**config.mk**
```make
export PLATFORM = asap7
export DESIGN_NAME = bcd_display_loader_flat
export DESIGN_NICKNAME = d
export VERILOG_FILES = /design/src/rtl/bcd_display_loader_if.sv /design/src/rtl/bcd_display_loader.sv /design/src/flat_wrapper.sv
export SDC_FILE = /design/constraint.sdc
export NUM_CORES = 1
export LEC_CHECK = 0
export BUFFER_PORTS_ARGS = -buffer_cell BUFx4_ASAP7_75t_R
export CAP_MARGIN = 20
export CORE_MARGIN = 2.5
export CORE_UTILIZATION = 55
export CORNER = BC
export CTS_CLUSTER_SIZE = 24
export DETAILED_ROUTE_END_ITERATION = 12
export PLACE_DENSITY = 0.81
export SKIP_LAST_GASP = 1
export SYNTH_ARGS = -nofsm -noshare
export SYNTH_HDL_FRONTEND = slang
export SYNTH_SLANG_ARGS = --single-unit
```
**constraint.sdc**
```tcl
# times in ps, capacitances in fF
create_clock -name clk -period 238 [get_ports clk]
set_input_delay 35.7 -clock clk [delete_from_list [all_inputs] [get_ports clk]]
set_output_delay 35.7 -clock clk [all_outputs]
set_load 1 [all_outputs]
```
**src/rtl/bcd_display_loader_if.sv**
```systemverilog
// Handshake and display-result bundle between a binary value source and the BCD loader.
interface bcd_display_loader_if #(
    parameter int WIDTH = 14
);
    logic [WIDTH-1:0] bin_value;
    logic             bin_valid;
    logic             bin_ready;
    logic [3:0][3:0]  number;
    logic [3:0]       blank;
    logic             ovf;
    logic             done;

    modport master (
        output bin_value, bin_valid,
        input  bin_ready, number, blank, ovf, done
    );

    modport slave (
        input  bin_value, bin_valid,
        output bin_ready, number, blank, ovf, done
    );
endinterface

```
**src/rtl/bcd_display_loader.sv**
```systemverilog
// Sequential double-dabble binary-to-BCD converter feeding the 4-digit display mux,
// with leading-zero blanking and dash substitution for values above 9999.
//
// state | meaning
// IDLE  | ready for a new value; last result held on the outputs
// SHIFT | one add-3/shift step per cycle, WIDTH steps total
// LOAD  | publish digits, blank mask and ovf; pulse done next cycle
module bcd_display_loader #(
    parameter int WIDTH         = 14,
    parameter bit BLANK_LEADING = 1'b1
) (
    input logic                 clk,
    input logic                 reset,
    bcd_display_loader_if.slave bus
);
    localparam int         CW        = $clog2(WIDTH + 1);
    localparam logic [3:0] BLANK_RST = BLANK_LEADING ? 4'b1110 : 4'b0000;

    typedef enum logic [1:0] {
        IDLE  = 2'd0,
        SHIFT = 2'd1,
        LOAD  = 2'd2
    } state_t;

    state_t           state;
    state_t           state_nxt;
    logic [WIDTH-1:0] bin_sr;
    logic [15:0]      bcd;
    logic [15:0]      bcd_adj;
    logic [CW-1:0]    bit_cnt;
    logic             ovf_pend;
    logic             ready_c;
    logic [3:0]       blank_calc;
    logic [3:0][3:0]  number_q;
    logic [3:0]       blank_q;
    logic             ovf_q;
    logic             done_q;

    always_ff @(posedge clk) begin
        if (reset) state <= IDLE;
        else       state <= state_nxt;
    end

    always_comb begin
        state_nxt = state;
        ready_c   = 1'b0;
        case (state)
            IDLE: begin
                ready_c = ~reset;
                if (bus.bin_valid) state_nxt = SHIFT;
            end
            SHIFT: begin
                if (bit_cnt == CW'(WIDTH - 1)) state_nxt = LOAD;
            end
            LOAD:    state_nxt = IDLE;
            default: state_nxt = IDLE;
        endcase
    end

    // Per-nibble correction; nibbles never carry into each other.
    always_comb begin
        bcd_adj = bcd;
        for (int i = 0; i < 4; i++) begin
            if (bcd[4*i +: 4] >= 4'd5) bcd_adj[4*i +: 4] = bcd[4*i +: 4] + 4'd3;
        end
    end

    always_comb begin
        blank_calc = 4'b0000;
        if (BLANK_LEADING) begin
            blank_calc[3] = (bcd[15:12] == 4'd0);
            blank_calc[2] = blank_calc[3] && (bcd[11:8] == 4'd0);
            blank_calc[1] = blank_calc[2] && (bcd[7:4] == 4'd0);
        end
    end

    always_ff @(posedge clk) begin
        if (reset) begin
            bin_sr   <= '0;
            bcd      <= '0;
            bit_cnt  <= '0;
            ovf_pend <= 1'b0;
            number_q <= '0;
            blank_q  <= BLANK_RST;
            ovf_q    <= 1'b0;
            done_q   <= 1'b0;
        end else begin
            done_q <= 1'b0;
            case (state)
                IDLE: begin
                    if (bus.bin_valid) begin
                        bin_sr   <= bus.bin_value;
                        bcd      <= '0;
                        bit_cnt  <= '0;
                        ovf_pend <= (32'(bus.bin_value) > 32'd9999);
                    end
                end
                SHIFT: begin
                    {bcd, bin_sr} <= {bcd_adj, bin_sr} << 1;
                    bit_cnt       <= bit_cnt + CW'(1);
                end
                LOAD: begin
                    done_q <= 1'b1;
                    if (ovf_pend) begin
                        number_q <= '1;
                        blank_q  <= 4'b0000;
                        ovf_q    <= 1'b1;
                    end else begin
                        number_q <= bcd;
                        blank_q  <= blank_calc;
                        ovf_q    <= 1'b0;
                    end
                end
                default: ;
            endcase
        end
    end

    assign bus.bin_ready = ready_c;
    assign bus.number    = number_q;
    assign bus.blank     = blank_q;
    assign bus.ovf       = ovf_q;
    assign bus.done      = done_q;
endmodule

```
**src/flat_wrapper.sv**
```systemverilog
// flat-port wrapper written by rule: the top's interface ports become plain ports
module bcd_display_loader_flat 
#(
    parameter int WIDTH         = 14,
    parameter bit BLANK_LEADING = 1'b1
)
  (clk, reset, bus_bin_value, bus_bin_valid, bus_bin_ready, bus_number, bus_blank, bus_ovf, bus_done);
  bcd_display_loader_if #(.WIDTH(WIDTH)) bus_i ();
  input logic clk;
  input logic reset;
  input wire logic [$bits(bus_i.bin_value)-1:0] bus_bin_value;
  input wire logic [$bits(bus_i.bin_valid)-1:0] bus_bin_valid;
  output wire logic [$bits(bus_i.bin_ready)-1:0] bus_bin_ready;
  output wire logic [$bits(bus_i.number)-1:0] bus_number;
  output wire logic [$bits(bus_i.blank)-1:0] bus_blank;
  output wire logic [$bits(bus_i.ovf)-1:0] bus_ovf;
  output wire logic [$bits(bus_i.done)-1:0] bus_done;
  assign bus_i.bin_value = bus_bin_value;
  assign bus_i.bin_valid = bus_bin_valid;
  assign bus_bin_ready = bus_i.bin_ready;
  assign bus_number = bus_i.number;
  assign bus_blank = bus_i.blank;
  assign bus_ovf = bus_i.ovf;
  assign bus_done = bus_i.done;
  bcd_display_loader #(.WIDTH(WIDTH), .BLANK_LEADING(BLANK_LEADING)) u_core (.clk(clk), .reset(reset), .bus(bus_i));
endmodule
```
**asap7_excerpts/config.mk**
```make
# From asap7/config.mk (excerpt)
# The design's config.mk overrides what is set with ?=.
export DONT_USE_CELLS          = *x1p*_ASAP7* *xp*_ASAP7*
export DONT_USE_CELLS          += SDF* ICG*
export IO_PLACER_H             ?= M4
export IO_PLACER_V             ?= M5
export PLACE_DENSITY ?= 0.60
export MIN_ROUTING_LAYER       ?= M2
export MIN_CLK_ROUTING_LAYER   ?= M4
export MAX_ROUTING_LAYER       ?= M7
```
**asap7_excerpts/tech.lef**
```lef
# From asap7/lef/asap7_tech_1x_201209.lef (excerpt)
LAYER M1
  TYPE ROUTING ;
  DIRECTION VERTICAL ;
  PITCH 0.036 ;
  WIDTH 0.018 ;
END M1
LAYER M2
  TYPE ROUTING ;
  DIRECTION HORIZONTAL ;
  WIDTH 0.018 ;
  PITCH 0.045 0.036 ;
END M2
LAYER M3
  TYPE ROUTING ;
  DIRECTION VERTICAL ;
  PITCH 0.036 ;
  WIDTH 0.018 ;
END M3
LAYER M4
  TYPE ROUTING ;
  DIRECTION HORIZONTAL ;
  PITCH 0.048 ;
  WIDTH 0.024 ;
END M4
LAYER M5
  TYPE ROUTING ;
  DIRECTION VERTICAL ;
  PITCH 0.048 ;
  WIDTH 0.024 ;
END M5
LAYER M6
  TYPE ROUTING ;
  DIRECTION HORIZONTAL ;
  PITCH 0.064 ;
  WIDTH 0.032 ;
END M6
LAYER M7
  TYPE ROUTING ;
  DIRECTION VERTICAL ;
  PITCH 0.064 ;
  WIDTH 0.032 ;
  TYPE ROUTING ;
  DIRECTION VERTICAL ;
END M7
# From asap7/lef/asap7sc7p5t_28_R_1x_220121a.lef (excerpt)
SITE asap7sc7p5t
  CLASS CORE ;
  SIZE 0.054 BY 0.270 ;
END asap7sc7p5t
```
**asap7_excerpts/setRC.tcl**
```tcl
# From asap7/setRC.tcl (excerpt)
# kohm/um and fF/um, for estimates until the routed wires are extracted.
set_layer_rc -layer M2 -resistance 4.62311E-02 -capacitance 1.84542E-01
set_layer_rc -layer M3 -resistance 3.63251E-02 -capacitance 1.53955E-01
set_layer_rc -layer M4 -resistance 2.03083E-02 -capacitance 1.89434E-01
set_layer_rc -layer M5 -resistance 1.93005E-02 -capacitance 1.71593E-01
set_layer_rc -layer M6 -resistance 1.18619E-02 -capacitance 1.76146E-01
set_layer_rc -layer M7 -resistance 1.25311E-02 -capacitance 1.47030E-01
set_wire_rc -signal -resistance 3.23151E-02 -capacitance 1.73323E-01
set_wire_rc -clock -resistance 5.13971E-02 -capacitance 1.44549E-01
```
**asap7_excerpts/cells.lib**
```liberty
/* An excerpt, not the whole library; the values are those that the flow read. Cells: for some kinds
   of gate, the type with the most instances after synthesis (run 1). It also covers part of the
   worst setup path after layout (run 1). Some of that path's arcs have their delay table, in full.
   The other tables are samples, cut to their first index points. Units and nominal conditions, the
   same in each file, are given once. Other cells, attributes and tables are omitted. */
/* asap7/lib/NLDM/asap7sc7p5t_INVBUF_RVT_FF_nldm_220122.lib.gz */
library (asap7sc7p5t_INVBUF_RVT_FF_nldm_211120) {
  delay_model : table_lookup;
  capacitive_load_unit (1,ff);
  leakage_power_unit : "1pW";
  time_unit : "1ps";
  voltage_unit : "1V";
  nom_temperature : 0;
  nom_voltage : 0.77;
  operating_conditions (PVT_0P77V_0C) {
    process : 1;
    temperature : 0;
    voltage : 0.77;
  }
  lu_table_template (delay_template_7x7_x1) {
    variable_1 : input_net_transition;
    variable_2 : total_output_net_capacitance;
  }
  cell (BUFx2_ASAP7_75t_R) {
    area : 0.0729;
    leakage_power () {
      value : 86.9786;
    }
    pin (Y) {
      direction : output;
      function : "A";
    }
    pin (A) {
      direction : input;
      capacitance : 0.577042;
    }
  }
  cell (BUFx3_ASAP7_75t_R) {
    area : 0.08748;
    pin (Y) {
      direction : output;
      function : "A";
      timing () {
        related_pin : "A";
        timing_sense : positive_unate;
        timing_type : combinational;
        cell_rise (delay_template_7x7_x1) {
          index_1 ("5, 10, 20, 40, 80, 160, 320");
          index_2 ("1.44, 2.88, 5.76, 11.52, 23.04, 46.08, 92.16");
          values ( \
            "11.5991, 13.2707, 16.1685, 21.4832, 31.7658, 52.1587, 92.8633", \
            "13.1278, 14.7776, 17.6644, 22.9715, 33.2555, 53.6453, 94.3518", \
            "15.8255, 17.495, 20.3944, 25.6585, 35.9459, 56.3511, 97.0527", \
            "19.397, 21.1285, 24.0605, 29.4169, 39.6587, 60.0748, 100.767", \
            "24.01, 25.8579, 28.8689, 34.2457, 44.549, 64.9698, 105.804", \
            "29.7434, 31.8028, 35.0564, 40.4207, 50.6544, 71.1613, 111.883", \
            "36.184, 38.5544, 42.1955, 48.0169, 58.3653, 78.6883, 119.356" \
          );
        }
      }
    }
    pin (A) {
      direction : input;
      capacitance : 0.693513;
    }
  }
  cell (INVx1_ASAP7_75t_R) {
    area : 0.04374;
    leakage_power () {
      value : 32.6162;
    }
    pin (Y) {
      direction : output;
      function : "!A";
    }
    pin (A) {
      direction : input;
      capacitance : 0.683716;
    }
  }
}
/* asap7/lib/NLDM/asap7sc7p5t_SIMPLE_RVT_FF_nldm_211120.lib.gz */
library (asap7sc7p5t_SIMPLE_RVT_FF_nldm_250407) {
  lu_table_template (delay_template_7x7) {
    variable_1 : input_net_transition;
    variable_2 : total_output_net_capacitance;
  }
  power_lut_template (power_template_7x7) {
    variable_1 : input_transition_time;
    variable_2 : total_output_net_capacitance;
  }
  cell (AND3x1_ASAP7_75t_R) {
    area : 0.08748;
    cell_leakage_power : 64.4823;
    leakage_power () {
      value : 64.4823;
    }
    pin (Y) {
      direction : output;
      function : "(A * B * C)";
      timing () {
        related_pin : "B";
        timing_sense : positive_unate;
        timing_type : combinational;
        cell_rise (delay_template_7x7) {
          index_1 ("5, 10, 20, 40, 80, 160, 320");
          index_2 ("0.72, 1.44, 2.88, 5.76, 11.52, 23.04, 46.08");
          values ( \
            "16.7725, 19.377, 23.8259, 31.8249, 47.072, 77.2787, 137.556", \
            "17.7186, 20.3156, 24.7689, 32.771, 48.0234, 78.2219, 138.515", \
            "19.5793, 22.1907, 26.653, 34.652, 49.9277, 80.1295, 140.418", \
            "22.2795, 24.9614, 29.5257, 37.6974, 53.023, 83.2383, 143.532", \
            "26.2325, 28.9676, 33.5729, 41.7565, 57.2065, 87.5833, 147.897", \
            "31.7725, 34.6854, 39.4779, 47.7063, 63.1082, 93.4879, 153.993", \
            "39.2848, 42.629, 47.7858, 56.3258, 71.9671, 102.407, 162.912" \
          );
        }
      }
      internal_power () {
        related_pin : "C";
        rise_power (power_template_7x7) {
          index_1 ("5, 10");
          index_2 ("0.72, 1.44");
          values ( \
            "0.362125, 0.371959", \
            "0.351447, 0.361175" \
          );
        }
      }
    }
    pin (A) {
      direction : input;
      capacitance : 0.653322;
    }
    pin (B) {
      direction : input;
      capacitance : 0.612447;
    }
    pin (C) {
      direction : input;
      capacitance : 0.645417;
    }
  }
  cell (NAND2x1_ASAP7_75t_R) {
    area : 0.08748;
    cell_leakage_power : 73.0228;
    leakage_power () {
      value : 73.0228;
    }
    pin (Y) {
      direction : output;
      function : "(!A) + (!B)";
    }
    pin (A) {
      direction : input;
      capacitance : 1.07898;
    }
    pin (B) {
      direction : input;
      capacitance : 1.08055;
    }
  }
}
/* asap7/lib/NLDM/asap7sc7p5t_SEQ_RVT_FF_nldm_220123.lib */
library (asap7sc7p5t_SEQ_RVT_FF_nldm_220123) {
  power_lut_template (passive_power_template_7x1) {
    variable_1 : input_transition_time;
  }
  cell (DFFHQNx1_ASAP7_75t_R) {
    area : 0.2916;
    leakage_power () {
      value : 150.698;
    }
    pin (QN) {
      direction : output;
      function : "IQN";
    }
    pin (CLK) {
      direction : input;
      capacitance : 0.52201;
      internal_power () {
        when : "(!D * !QN)";
        fall_power (passive_power_template_7x1) {
          index_1 ("5, 10, 20");
          values ( \
            "0.729938, 0.724046, 0.718802" \
          );
        }
      }
    }
    pin (D) {
      direction : input;
      capacitance : 0.62135;
    }
    ff (IQN,IQNN) {
      clocked_on : "CLK";
      next_state : "!D";
    }
  }
}
```
Word-level counts from Yosys, hierarchy flattened
Index checks and enable logic that the tools add are counted.
{"block": "word_totals", "register_bits": 59, "in_bits": 17, "latch_bits": 0, "elab_cells": 56, "romBits": 0, "n_memories": 0, "ram_bits": 0}
{"block": "classes", "n_mul": 0, "bitwise_logic": 1, "mux": 18, "reduce_logical": 10, "shifts": 0, "magnitude_cmp": 5, "eq_ne": 5, "div": 0, "add_sub_neg": 5}
{"cell": "2-to-1 mux 16 bit", "n": 2}
{"cell": "case mux 16 bit (2 select lines)", "n": 1}
{"cell": "case mux 14 bit (2 select lines)", "n": 1}
{"cell": "2-to-1 mux 4 bit", "n": 5}
{"cell": ">= comparator 4 x 3 -> 1 bit, second input constant", "n": 4}
{"cell": "greater-than comparator 14 bit, second input constant", "n": 1}
{"cell": "2-to-1 mux 14 bit", "n": 1}
{"cell": "adder 4 x 2 -> 4 bit, second input constant", "n": 3}
{"cell": "zero test 4 bit", "n": 3}
{"cell": "case mux 4 bit (2 select lines)", "n": 1}
{"cell": "AND reduction 2 bit", "n": 3}
{"cell": "adder 4 x 1 -> 4 bit, second input constant", "n": 1}
{"cell": "equality test 4 bit, second input constant", "n": 1}
{"cell": "2-to-1 mux 2 bit", "n": 2}
{"cell": "case mux 2 bit (2 select lines)", "n": 1}
{"cell": "adder 3 x 2 -> 3 bit, second input constant", "n": 1}
{"cell": "2-to-1 mux 1 bit", "n": 3}
{"cell": "2-to-1 mux 3 bit", "n": 1}
{"cell": "equality test 2 x 1 -> 1 bit, second input constant", "n": 1}
{"cell": "equality test 2 bit, second input constant", "n": 1}
{"cell": "logical AND 1 bit", "n": 2}
{"cell": "zero test 2 bit", "n": 1}
{"cell": "!= test 2 x 1 -> 1 bit, second input constant", "n": 1}
{"cell": "!= test 2 bit, second input constant", "n": 1}
{"cell": "2 further kinds", "n": 2}

Depth between registers and ports, before layout
Gate-level depths: netlist (run 1).
{"block": "logic_depth", "word_depth": 4, "ltp_mapped": 6, "ltp_nobuf": 4}

Worst setup path before layout (run 1)
Ideal clock, no wire load.
{"block": "synth_path", "path_kind": "register -> register", "startpoint": "register u_core.state[0]", "endpoint": "register u_core.bcd[11]", "t_required_ps": 223.0, "synth_period_minus_slack_ps": 162.3, "setup_slack_ps": 75.7, "stages_incl_launch_ff": 7, "n_path_buf": 2, "arrival_ps": 147.3, "cell_sequence": "DFFHQNx1 INVx2 BUFx6f AND3x2 BUFx6f AND4x1 AO21x2"}
{"block": "synth_via", "elab_chain_len": 3, "elab_cells_between_ends": 6, "cone_classes": "eq/ne: 2; mux: 1; reduce/logical: 3"}
{"element": "from (decl)", "line_no": "bcd_display_loader.sv:25", "text": "state_t state;"}
{"element": "from (signal assigned)", "line_no": "bcd_display_loader.sv:41", "text": "else state <= state_nxt;"}
{"element": "equality test 2 x 1 -> 1 bit or zero test 2 bit (tied branches)", "line_no": "bcd_display_loader.sv:89", "text": "case (state)"}
{"element": "nonzero test 2 bit (no line) or != test 2 bit (tied branches)"}
{"element": "AND reduction 2 bit (no line)"}
{"element": "to (signal assigned)", "line_no": "bcd_display_loader.sv:99", "text": "{bcd, bin_sr} <= {bcd_adj, bin_sr} << 1;"}
{"element": "to (decl)", "line_no": "bcd_display_loader.sv:28", "text": "logic [15:0] bcd;"}
Parallel ways exist; a longest one is shown, timed or not.
A chain may end at the register's enable or synchronous reset.

Worst setup path in the final report (run 1)
{"block": "layout_path", "startpoint": "register u_core.state[1]", "endpoint": "output port bus_bin_ready"}
{"block": "layout_via", "elab_chain_len": 2}
{"element": "zero test 2 bit", "line_no": "bcd_display_loader.sv:47", "text": "case (state)"}
{"element": "2-to-1 mux 1 bit", "line_no": "bcd_display_loader.sv:47"}
{"element": "to (decl)", "line_no": "flat_wrapper.sv:13", "text": "output wire logic [$bits(bus_i.bin_ready)-1:0] bus_bin_ready;"}
No other way between the ends.

The excerpt's cells in the synthesized netlist (run 1)
{"cell_type": "DFFHQNx1", "n": 58, "total_area_um2": 16.913}
{"cell_type": "INVx1", "n": 45, "total_area_um2": 1.968}
{"cell_type": "AND3x1", "n": 26, "total_area_um2": 2.274}
{"cell_type": "NAND2x1", "n": 19, "total_area_um2": 1.662}
{"cell_type": "BUFx2", "n": 19, "total_area_um2": 1.385}
{"cell_type": "BUFx3", "n": 6, "total_area_um2": 0.525}
{"cell_type": "other types (28)", "n": 133, "total_area_um2": 16.913}
{"cell_type": "all cells", "n": 306, "total_area_um2": 41.640}

Worst setup path after layout (run 1), arc by arc
Loads are pin plus wire capacitance. Wire resistance can move a delay away from a plain table lookup.
{"block": "layout_path_start", "path_kind": "register -> output", "launch_clock_arrival_ps": 42.6}
{"cell_type": "DFFHQNx1", "arc": "CLK -> QN", "edge_in_out": "rise -> rise", "input_wire_delay_ps": 0.0, "input_transition_ps": 20.3, "load_fF": 4.63, "cell_delay_ps": 52.1}
{"cell_type": "BUFx3", "arc": "A -> Y", "edge_in_out": "rise -> rise", "input_wire_delay_ps": 0.3, "input_transition_ps": 37.1, "load_fF": 10.40, "cell_delay_ps": 27.0}
{"cell_type": "AND3x1", "arc": "B -> Y", "edge_in_out": "rise -> rise", "input_wire_delay_ps": 1.9, "input_transition_ps": 26.5, "load_fF": 0.88, "cell_delay_ps": 21.0}
{"cell_type": "BUFx4", "arc": "A -> Y", "edge_in_out": "rise -> rise", "input_wire_delay_ps": 0.1, "input_transition_ps": 10.3, "load_fF": 1.36, "cell_delay_ps": 18.1}
{"block": "layout_path_end", "arrival_ps": 163.2, "t_required_ps": 202.3, "setup_slack_ps": 39.1}

==> results.py, run 1 <==
metrics = {
    "run_status": {
        "status": "completed",
    },
    "route": {
        "num_vias": 2847,
        "drtAntennaViolNets": 0,
        "highest_layer": "M5",
        "drt_first_pass_iters": 2,
        "drtIter0Drc": 101,
        "wl_m2_um": 313,
        "drc_errors": 0,
        "drt-vias-per-instance": 7.12,
        "wl_per_cell_um": 1.94,
        "dr_wl_m4_um": 66,
        "wl_m3_um": 356,
        "drt-total-wl_um": 775,
    },
    "cells_and_area": {
        "syn_to_final_growth_pct": 12.3,
        "antenna_cells": 0,
        "drive_gt1_share_pct": 27.8,
        "postLayoutCoreUtil_pct": 64.6,
        "final_common_cell": "DFFHQNx1",
        "fin_nets": 351,
        "final_cell_mix": "58 x DFFHQNx1, 45 x INVx1, 38 x BUFx4, 26 x AND3x1, 19 x NAND2x1",
    },
    "grt": {
        "grt_pass1_wl_mm": 1.26,
        "grt_usage_pct": 5.01,
        "overflow": 0,
        "grt_max_degree": 23,
        "grt_pass1_vias": 2584,
    },
    "timing": {
        "setup_viol": 0,
        "final_max_slew_viol_count": 0,
        "setup-tns-final_ps": 0,
        "period_needed_ps": 199,
        "timing.final.crit_share_pct": 83.6,
        "fin_skew_ps": 3.60,
        "clock.fmax_mhz": 5030,
        "rsz0062_at_grt": "no",
        "whs_ps": 11.3,
        "worst_pin_slew_ps": 101,
        "relSlewSlack_pct": 68.3,
        "hold_viol_final": 0,
    },
    "yosys": {
        "yosys_warnings": 1,
        "synth_area_leader_cell": "DFFHQNx1",
        "synth.cell_area_um2": 41.6,
        "synth_area_per_cell_um2": 0.136,
        "yosys-top-cells-area": "DFFHQNx1 41%, AOI211x1 7.1%, AOI221x1 5.9%",
        "synthDistinctLibCells": 34,
        "synthArstFlopShare_pct": 0,
        "synth_seq_cells": 58,
        "synth_top_cell_area_share_pct": 40.6,
        "synthFlopType": "DFFHQNx1",
        "synthCells": 306,
        "ys_seq_area_share_pct": 40.6,
        "syn_nets": 323,
    },
    "clock_tree": {
        "cts-root-buf": "BUFx2",
        "numClockSinks": 58,
        "clkTransAtPathRegs_ps": 20,
        "post_cts.repair.setup_buffers": 0,
        "cts_buffer_depth": 2,
        "ctsHtreeMaxLevel": 3,
        "insertion_delay_ps": 43,
        "cts-buffers-inserted": 9,
        "cts_tree": "built",
        "holdBufCountCts": 0,
        "post_cts_resized": 0,
    },
    "job": {
        "maxCapViolCount": 0,
    },
    "worst_setup_path": {
        "crit_chain": "BUFx3, AND3x1, BUFx4",
        "crit_cells": 3,
        "crit_buf_inv": 2,
        "slowest_delay_ps": 52,
        "crit_family": "flip-flops",
        "critPathMaxFanout": 11,
        "crit_slowest_cell": "DFFHQNx1",
        "cp.required_ps": 202,
        "arrival_ps": 163,
        "cp-start-kind": "register",
        "cp-end-kind": "output port",
        "r2r_cells": 5,
        "path_class": "register to output port",
    },
    "floorplanning": {
        "fp.dieH_um": 13.7,
        "row_count": 31,
        "start_util_pct": 57.6,
        "core_area_um2": 72.3,
        "dieArea_um2": 188,
        "io_pins": 40,
        "dieWidth_um": 13.7,
    },
    "pwr": {
        "power.leakage_nw": 26.8,
        "power_uw": 680,
        "powerDensity_mw_per_mm2": 14600,
        "ir_drop_mv": 3.37,
    },
    "hold_path": {
        "holdPathStages": 2,
        "hold_path_class": "input port to register",
    },
    "placed_design": {
        "io_buffers": 38,
        "finalWeightedCongestion": 0.552,
        "dpl.hpwl_um": 590,
    },
}
## kinds of logic (layout without fill, tap and decap cells)
| logic type | count (synthesis) | after routing | synth area share (%) |
|---|---|---|---|
| flops | 58 | 58 | 40.6 |
| xor+xnor | 5 | 5 | 1.93 |
| compound gates | 94 | 94 | 30.1 |
| buf+inv | 76 | 108 | 11.0 |
| other cells | 1 | 1 | 0.105 |
| simple gates | 72 | 72 | 16.3 |
## synth_stat cells, types with 4 or more instances
cell type  number
DFFHQNx1       58
INVx1          45
AND3x1         26
BUFx2          19
NAND2x1        19
AO21x1         18
AOI211x1       17
AOI221x1       12
AO32x1         11
OA21x2         11
OA211x2         7
OAI21x1         7
BUFx3           6
OAI22x1         6
OR4x1           6
XNOR2x2         5
NOR2x1          4
## per-layer routing
layer / global-route usage, % / vias to the layer above
M6: 0 / 0
M3: 9.27 / 156
M1: - / 1130
M7: 0 / -
M4: 1.69 / 36
M2: 11.3 / 1525
M5: 2.12 / 0
## state kept, by name, summed over array words and instances (netlist names)
name,count
u_core.bus.blank,3
u_core.bin_sr,14
u_core.bit_cnt,4
u_core.bus.ovf,1
u_core.ovf_pend,1
u_core.state,2
u_core.bcd,16
u_core.bus.done,1
u_core.bus.number,16
## layout make-up
cell class | instances | area [um^2]
fillers | 380 | 25.6
multi-input cells | 171 | 20.1
flip-flops and latches | 58 | 16.9
repair buffers | 46 | 4.58
inverters | 47 | 2.10
well taps | 62 | 1.81
clock buffers | 13 | 1.04
clock inverters | 2 | 0.146
tie cells | 1 | 0.0437
## worst register-to-register path, stage delays in order (launching register included)
cell      delay, ps
DFFHQNx1         44
INVx2            19
NAND2x1          53
BUFx3            30
NAND2x1           7
AOI221x1         10
## report_power, final
group          leakage [nW]  internal, mW  total, mW  switching [mW]
Sequential             9.37         0.378      0.386         0.00814
Combinational          16.7        0.0345     0.0781          0.0436
Clock                 0.750        0.0850      0.216           0.131
Total                  26.8         0.497      0.680           0.183
## metrics by stage
| step | setup WS (ps) | area [um^2] | std cells |
|---|---|---|---|
| final | 39.1 | 46.7 | 400 |
| after global routing | 33.7 | 46.7 | 400 |
| after CTS | 39.5 | 46.7 | 400 |
| after detailed placement | 58.1 | 45.6 | 385 |
| after global placement | 59.1 | 45.6 | 385 |
| after floorplan | 75.7 | 41.6 | 306 |
## path summary, 6_finish.rpt
| path | start | end | slack, ps |
|---|---|---|---|
| hold reg to reg | u_core.bin_sr[13] | u_core.bcd[0] | 38 |
| setup reg to reg | u_core.state[0] | u_core.bin_sr[4] | 62 |
| hold / removal | bus_bin_value[0] | u_core.bin_sr[0] | 11 |
| setup / recovery | u_core.state[1] | bus_bin_ready | 39 |
Note: power is estimated with default switching activity, not from simulation.
==> inputs of run 2 (changes only) <==
--- a/config.mk
+++ b/config.mk
@@ -5,6 +5,7 @@
 export SDC_FILE = /design/constraint.sdc
 export NUM_CORES = 1
 export LEC_CHECK = 0
+export ABC_AREA = 1
 export BUFFER_PORTS_ARGS = -buffer_cell BUFx4_ASAP7_75t_R
 export CAP_MARGIN = 20
 export CORE_MARGIN = 2.5
@@ -12,7 +13,7 @@
 export CORNER = BC
 export CTS_CLUSTER_SIZE = 24
 export DETAILED_ROUTE_END_ITERATION = 12
-export PLACE_DENSITY = 0.81
+export PLACE_DENSITY = 0.8
 export SKIP_LAST_GASP = 1
 export SYNTH_ARGS = -nofsm -noshare
 export SYNTH_HDL_FRONTEND = slang
==> constraint.sdc (replaced) <==
# times in ps, capacitances in fF
create_clock -name clk -period 205 [get_ports clk]
set_input_delay 30.75 -clock clk [delete_from_list [all_inputs] [get_ports clk]]
set_output_delay 30.75 -clock clk [all_outputs]
set_load 1 [all_outputs]
==> results.py, run 2 <==
metrics = {
    "run_status": {
        "status": "completed",
    },
    "worst_setup_path": {
        "cp-end-kind": "output port",
        "rrSetupSlack_ps": 26,
        "critPathMaxFanout": 6,
        "cp.required_ps": 174,
        "crit_chain": "AND3x1, BUFx4",
        "r2r_start": "u_core.state[1]",
        "crit_slowest_cell": "DFFHQNx1",
        "path_class": "register to output port",
        "worstReg2RegEnd": "u_core.bin_sr[1]",
        "r2r_cells": 4,
        "arrival_ps": 152,
        "cp-start-kind": "register",
        "slowest_delay_ps": 64,
    },
    "placed_design": {
        "finalWeightedCongestion": 0.544,
        "dpl.hpwl_um": 590,
        "io_buffers": 38,
    },
    "floorplanning": {
        "core_area_um2": 77.4,
        "start_util_pct": 57.9,
        "row_count": 32,
        "fp.dieH_um": 14.0,
        "io_pins": 40,
        "dieArea_um2": 197,
        "dieWidth_um": 14.0,
    },
    "route": {
        "drt-vias-per-instance": 6.32,
        "drtAntennaViolNets": 0,
        "drt_first_pass_iters": 4,
        "num_vias": 2905,
        "drt-total-wl_um": 765,
        "drc_errors": 0,
        "drtIter0Drc": 77,
        "wl_per_cell_um": 1.66,
    },
    "yosys": {
        "synth_common_cells": "58 x DFFHQNx1, 49 x NAND2x1, 45 x INVx1, 37 x OA21x2, 35 x AOI21x1",
        "yosys-top-cells-area": "DFFHQNx1 38%, NAND2x1 9.6%, AOI21x1 9.1%",
        "synth_top_cell_area_share_pct": 37.7,
        "synth_comb_area_leader": "compound AO/OA/AOI/OAI gates",
        "synth.most_common_cell": "DFFHQNx1",
        "synth_compound_area_share_pct": 30.0,
        "synth-xor-area-share_pct": 1.07,
        "synth_fa_ha_area_share_pct": 0,
        "ys_seq_area_share_pct": 37.7,
        "synth_seq_cells": 58,
        "synthArstFlopShare_pct": 0,
        "syn_nets": 370,
        "synth-simple-area-share_pct": 20.6,
        "yosys_warnings": 1,
        "synthDistinctLibCells": 31,
        "synthFlopType": "DFFHQNx1",
        "synth_area_per_cell_um2": 0.127,
        "synthCells": 353,
        "synth_area_leader_cell": "DFFHQNx1",
        "synth.cell_area_um2": 44.8,
    },
    "clock_tree": {
        "cts_tree": "built",
        "cts-buffers-inserted": 9,
        "post_cts_resized": 0,
        "holdBufCountCts": 1,
        "post_cts.repair.setup_buffers": 0,
        "insertion_delay_ps": 46,
        "clkTransAtPathRegs_ps": 25,
        "numClockSinks": 58,
        "ctsHtreeMaxLevel": 3,
        "cts_buffer_depth": 2,
        "cts-root-buf": "BUFx2",
    },
    "pwr": {
        "power.leakage_nw": 32.5,
        "clkPwrFrac_pct": 39.2,
        "p_sw_share_pct": 27.4,
        "power_uw": 963,
        "combPwrFrac_pct": 13.8,
        "power_frac_seq_pct": 47.0,
        "powerDensity_mw_per_mm2": 18900,
        "switchingPower_uw": 264,
        "internal_power_uw": 699,
        "ir_drop_mv": 6.93,
    },
    "timing": {
        "fin_skew_ps": 3.51,
        "setup-tns-final_ps": 0,
        "worst_pin_slew_ps": 75.5,
        "timing.final.crit_share_pct": 89.2,
        "hold_viol_final": 0,
        "clock.fmax_mhz": 5470,
        "period_needed_ps": 183,
        "setup_viol": 0,
        "rsz0062_at_grt": "no",
        "final_max_slew_viol_count": 0,
        "relSlewSlack_pct": 76.4,
    },
    "cells_and_area": {
        "antenna_cells": 0,
        "fillers": 428,
        "final_cell_mix": "58 x DFFHQNx1, 49 x NAND2x1, 45 x INVx1, 38 x BUFx4, 37 x OA21x2",
        "fin_nets": 408,
        "final_common_cell": "DFFHQNx1",
        "drive_gt1_share_pct": 31.6,
        "syn_to_final_growth_pct": 13.7,
    },
    "hold_path": {
        "worst_hold_path.endpoint": "u_core.bcd[2]",
        "hold_path_class": "input port to register",
        "holdPathStages": 3,
        "hp-start": "reset",
    },
    "grt": {
        "grt_pass1_vias": 2850,
        "top_usage_layer": "M2",
        "grt_pass1_wl_mm": 1.31,
        "m4_usage_pct": 2.26,
        "grt_usage_pct": 5.06,
        "m3_usage_pct": 9.14,
        "overflow": 0,
        "grt_util_m2_pct": 11.4,
        "grt_max_degree": 22,
    },
    "job": {
        "maxCapViolCount": 0,
    },
}
run 2: cell count changes after synthesis, sizes merged, moves of 5 or more:
cell | previous run | this run
AOI21 | 0 | 35
NAND2 | 20 | 50
OA21 | 11 | 37
AND3 | 27 | 3
NOR2 | 4 | 25
AOI211 | 17 | 1
AOI221 | 12 | 0
OAI21 | 7 | 18
AO32 | 11 | 2
BUF | 29 | 23
OA211 | 7 | 1
OAI22 | 6 | 0
XNOR2 | 5 | 0
run 2: per-stage QoR:
step                utilization [%]  cells  cell area [um^2]  setup WS (ps)  hold slack, ps
floorplan                         -    353              44.8           51.9            36.0
global placement               63.2    442              48.9           32.8            40.8
detailed placement             63.2    442              48.9           30.1            40.7
CTS                            65.7    459              50.9           21.1            2.10
global route                   65.8    460              51.0           14.1            6.40
finish                         65.8    460              51.0           22.1            10.2
run 2: how the worst max path moves through the flow:
stage,slack (ps),from,end
finish,22,u_core.state[1],bus_bin_ready
global route,14,u_core.state[1],bus_bin_ready
CTS,21,u_core.state[1],bus_bin_ready
floorplan,52,u_core.state[0],u_core.bit_cnt[1]
detailed placement,30,u_core.state[1],u_core.bin_sr[5]
global placement,33,u_core.state[1],u_core.bin_sr[1]
run 2: cell type report:
cell class              count  area (um^2)  share of cell area, %
repair buffers             50         4.96                   9.72
well taps                  64         1.87                   3.66
multi-input cells         223         23.1                   45.4
inverters                  48         2.17                   4.26
tie cells                   1       0.0437                 0.0858
flip-flops and latches     58         16.9                   33.2
clock inverters             5        0.365                  0.715
clock buffers              11         1.53                   3.00
run 2: kinds of logic (layout without fill, tap and decap cells):
family | Yosys count | after routing
flip-flops | 58 | 58
XOR/XNOR | 3 | 3
other | 1 | 1
AND/OR/NAND/NOR | 96 | 96
AO/OA/AOI/OAI | 124 | 124
buffers and inverters | 71 | 114
run 2: power groups by stage:
stage          Clock [mW]  Sequential (mW)  Combinational [mW]
4_1_cts             0.379            0.453               0.132
3_3_place_gp            0            0.470               0.130
2_1_floorplan           0            0.467               0.123
6_report            0.377            0.453               0.133
5_1_grt             0.395            0.454               0.139
3_5_place_dp            0            0.470               0.132
run 2: routing by layer:
layer  up-vias  wire length, um
M2        1559              315
M5           0               30
M3          94              365
M6           0                0
M7           -                0
M4          35               53
M1        1217                -
run 2: critical path, delay by kind of cell, from the launching register on:
family / cells / cell delay, ps
and+or+nand+nor: 1 / 24
DFF: 1 / 64
buffers and inverters: 1 / 19
==> inputs of run 3 (changes only) <==
--- a/config.mk
+++ b/config.mk
@@ -6,13 +6,14 @@
 export NUM_CORES = 1
 export LEC_CHECK = 0
 export ABC_AREA = 1
-export BUFFER_PORTS_ARGS = -buffer_cell BUFx4_ASAP7_75t_R
+export BUFFER_PORTS_ARGS = -buffer_cell BUFx2_ASAP7_75t_R
 export CAP_MARGIN = 20
 export CORE_MARGIN = 2.5
 export CORE_UTILIZATION = 55
 export CORNER = BC
 export CTS_CLUSTER_SIZE = 24
 export DETAILED_ROUTE_END_ITERATION = 12
+export MAX_ROUTING_LAYER = M5
 export PLACE_DENSITY = 0.8
 export SKIP_LAST_GASP = 1
 export SYNTH_ARGS = -nofsm -noshare
==> results.py, run 3 (synthesis results as in run 2) <==
metrics = {
    "run_status": {
        "status": "completed",
    },
    "pwr": {
        "clkPwrFrac_pct": 36.0,
        "power.leakage_nw": 30.7,
        "switchingPower_uw": 243,
        "internal_power_uw": 665,
        "powerDensity_mw_per_mm2": 18300,
        "power_frac_seq_pct": 49.9,
        "combPwrFrac_pct": 14.1,
        "ir_drop_mv": 4.70,
        "power_uw": 908,
        "p_sw_share_pct": 26.7,
    },
    "grt": {
        "m4_usage_pct": 2.20,
        "grt_pass1_wl_mm": 1.29,
        "grt_util_m2_pct": 10.9,
        "grt_usage_pct": 6.51,
        "m3_usage_pct": 9.51,
        "grt_pass1_vias": 2807,
        "grt_max_degree": 24,
        "overflow": 0,
        "top_usage_layer": "M2",
    },
    "timing": {
        "setup_viol": 0,
        "timing.final.crit_share_pct": 86.9,
        "rsz0062_at_grt": "no",
        "fin_skew_ps": 3.79,
        "clock.fmax_mhz": 5610,
        "relSlewSlack_pct": 77.6,
        "final_max_slew_viol_count": 0,
        "hold_viol_final": 0,
        "whs_ps": 8.12,
        "post-route-worst-setup-slack_ps": 26.8,
        "worst_pin_slew_ps": 71.7,
        "setup-tns-final_ps": 0,
        "period_needed_ps": 178,
    },
    "route": {
        "drt_first_pass_iters": 3,
        "num_vias": 2910,
        "drt-total-wl_um": 757,
        "drtIter0Drc": 48,
        "wl_per_cell_um": 1.65,
        "drtAntennaViolNets": 0,
        "drc_errors": 0,
        "drt-vias-per-instance": 6.33,
    },
    "placed_design": {
        "placed_cell_area_um2": 47.9,
        "io_buffers": 38,
        "finalWeightedCongestion": 0.597,
        "place_ws_ps": 33.5,
        "dpl.hpwl_um": 590,
    },
    "cells_and_area": {
        "design_area_um2": 49.7,
        "fin_nets": 408,
        "syn_to_final_growth_pct": 10.8,
        "regArea_um2": 16.9,
        "multi_input_comb_area_um2": 23.1,
        "final_cell_mix": "58 x DFFHQNx1, 51 x BUFx2, 49 x NAND2x1, 45 x INVx1, 37 x OA21x2",
        "fillers": 415,
        "antenna_cells": 0,
        "drive_gt1_share_pct": 31.6,
        "final_common_cell": "DFFHQNx1",
    },
    "hold_path": {
        "hold_path_class": "input port to register",
        "worst_hold_path.endpoint": "u_core.bcd[4]",
        "hp-start": "reset",
        "holdPathStages": 3,
    },
    "floorplanning": {
        "core_area_um2": 77.4,
        "fp.dieH_um": 14.0,
        "io_pins": 40,
        "dieWidth_um": 14.0,
        "start_util_pct": 57.9,
        "row_count": 32,
        "dieArea_um2": 197,
    },
    "worst_setup_path": {
        "slowest_delay_ps": 62,
        "crit_cells": 5,
        "crit_family": "simple AND/OR/NAND/NOR gates",
        "r2r_start": "u_core.state[1]",
        "rrSetupSlack_ps": 27,
        "worstReg2RegEnd": "u_core.bit_cnt[0]",
        "critPathMaxFanout": 20,
        "crit_buf_inv": 1,
        "crit_slowest_cell": "DFFHQNx1",
        "cp.required_ps": 247,
        "cp-end-kind": "register",
        "path_class": "register to register",
        "crit_chain": "NAND2x2, BUFx6f, NOR2x1, AO21x1, AND2x2",
        "arrival_ps": 221,
        "r2r_cells": 5,
        "cp-start-kind": "register",
    },
    "clock_tree": {
        "insertion_delay_ps": 45,
        "ctsHtreeMaxLevel": 3,
        "clkTransAtPathRegs_ps": 21,
        "numClockSinks": 58,
        "cts-root-buf": "BUFx2",
        "cts_buffer_depth": 2,
        "cts_tree": "built",
        "post_cts.repair.setup_buffers": 0,
        "cts-buffers-inserted": 9,
        "post_cts_resized": 0,
        "holdBufCountCts": 2,
    },
    "job": {
        "maxCapViolCount": 0,
    },
}
run 3: changes by cell type in the layout (fill, tap and decap cells not counted), sizes merged:
cell  before  now
BUF       61   66
INV       53   48
run 3: power groups by stage:
stage | logic, mW | registers (mW) | clock network (mW)
after floorplan | 0.123 | 0.467 | 0
after global placement | 0.126 | 0.470 | 0
after detailed placement | 0.127 | 0.470 | 0
after CTS | 0.128 | 0.453 | 0.328
after global routing | 0.135 | 0.454 | 0.343
final | 0.128 | 0.453 | 0.327
run 3: worst max path at each step:
| stage | from | slack (ps) | endpoint |
|---|---|---|---|
| 6_report | u_core.state[1] | 27 | u_core.bit_cnt[0] |
| 2_1_floorplan | u_core.state[0] | 52 | u_core.bit_cnt[1] |
| 3_5_place_dp | u_core.state[1] | 34 | u_core.bit_cnt[0] |
| 5_1_grt | u_core.state[1] | 20 | bus_bin_ready |
| 4_1_cts | u_core.state[1] | 26 | bus_bin_ready |
| 3_3_place_gp | u_core.state[1] | 36 | u_core.bit_cnt[0] |
run 3: worst reg2reg max path, stage delays in order, from the launching register on:
cell and delay (ps):
DFFHQNx1 62, NAND2x2 34, BUFx6f 27, NOR2x1 22, AO21x1 18, AND2x2 14
run 3: stage by stage:
stage	utilization [%]	std cells
floorplan	-	353
global placement	61.8	442
detailed placement	61.8	442
CTS	64.1	460
global route	64.1	460
finish	64.1	460
run 3: area by class of cell:
| type | count | share of cell area, % |
|---|---|---|
| Sequential cell | 58 | 34.1 |
| Inverter | 48 | 4.37 |
| Clock buffer | 16 | 3.26 |
| Multi-Input combinational cell | 223 | 46.6 |
| Tap cell | 64 | 3.76 |
| Timing Repair Buffer | 50 | 7.87 |
| Tie cell | 1 | 0.0881 |
run 3: layer usage:
layer | vias up | wire (um)
M1 | 1217 | -
M2 | 1550 | 300
M3 | 110 | 369
M4 | 33 | 62
M5 | 0 | 24
M6 | 0 | 0
M7 | - | 0
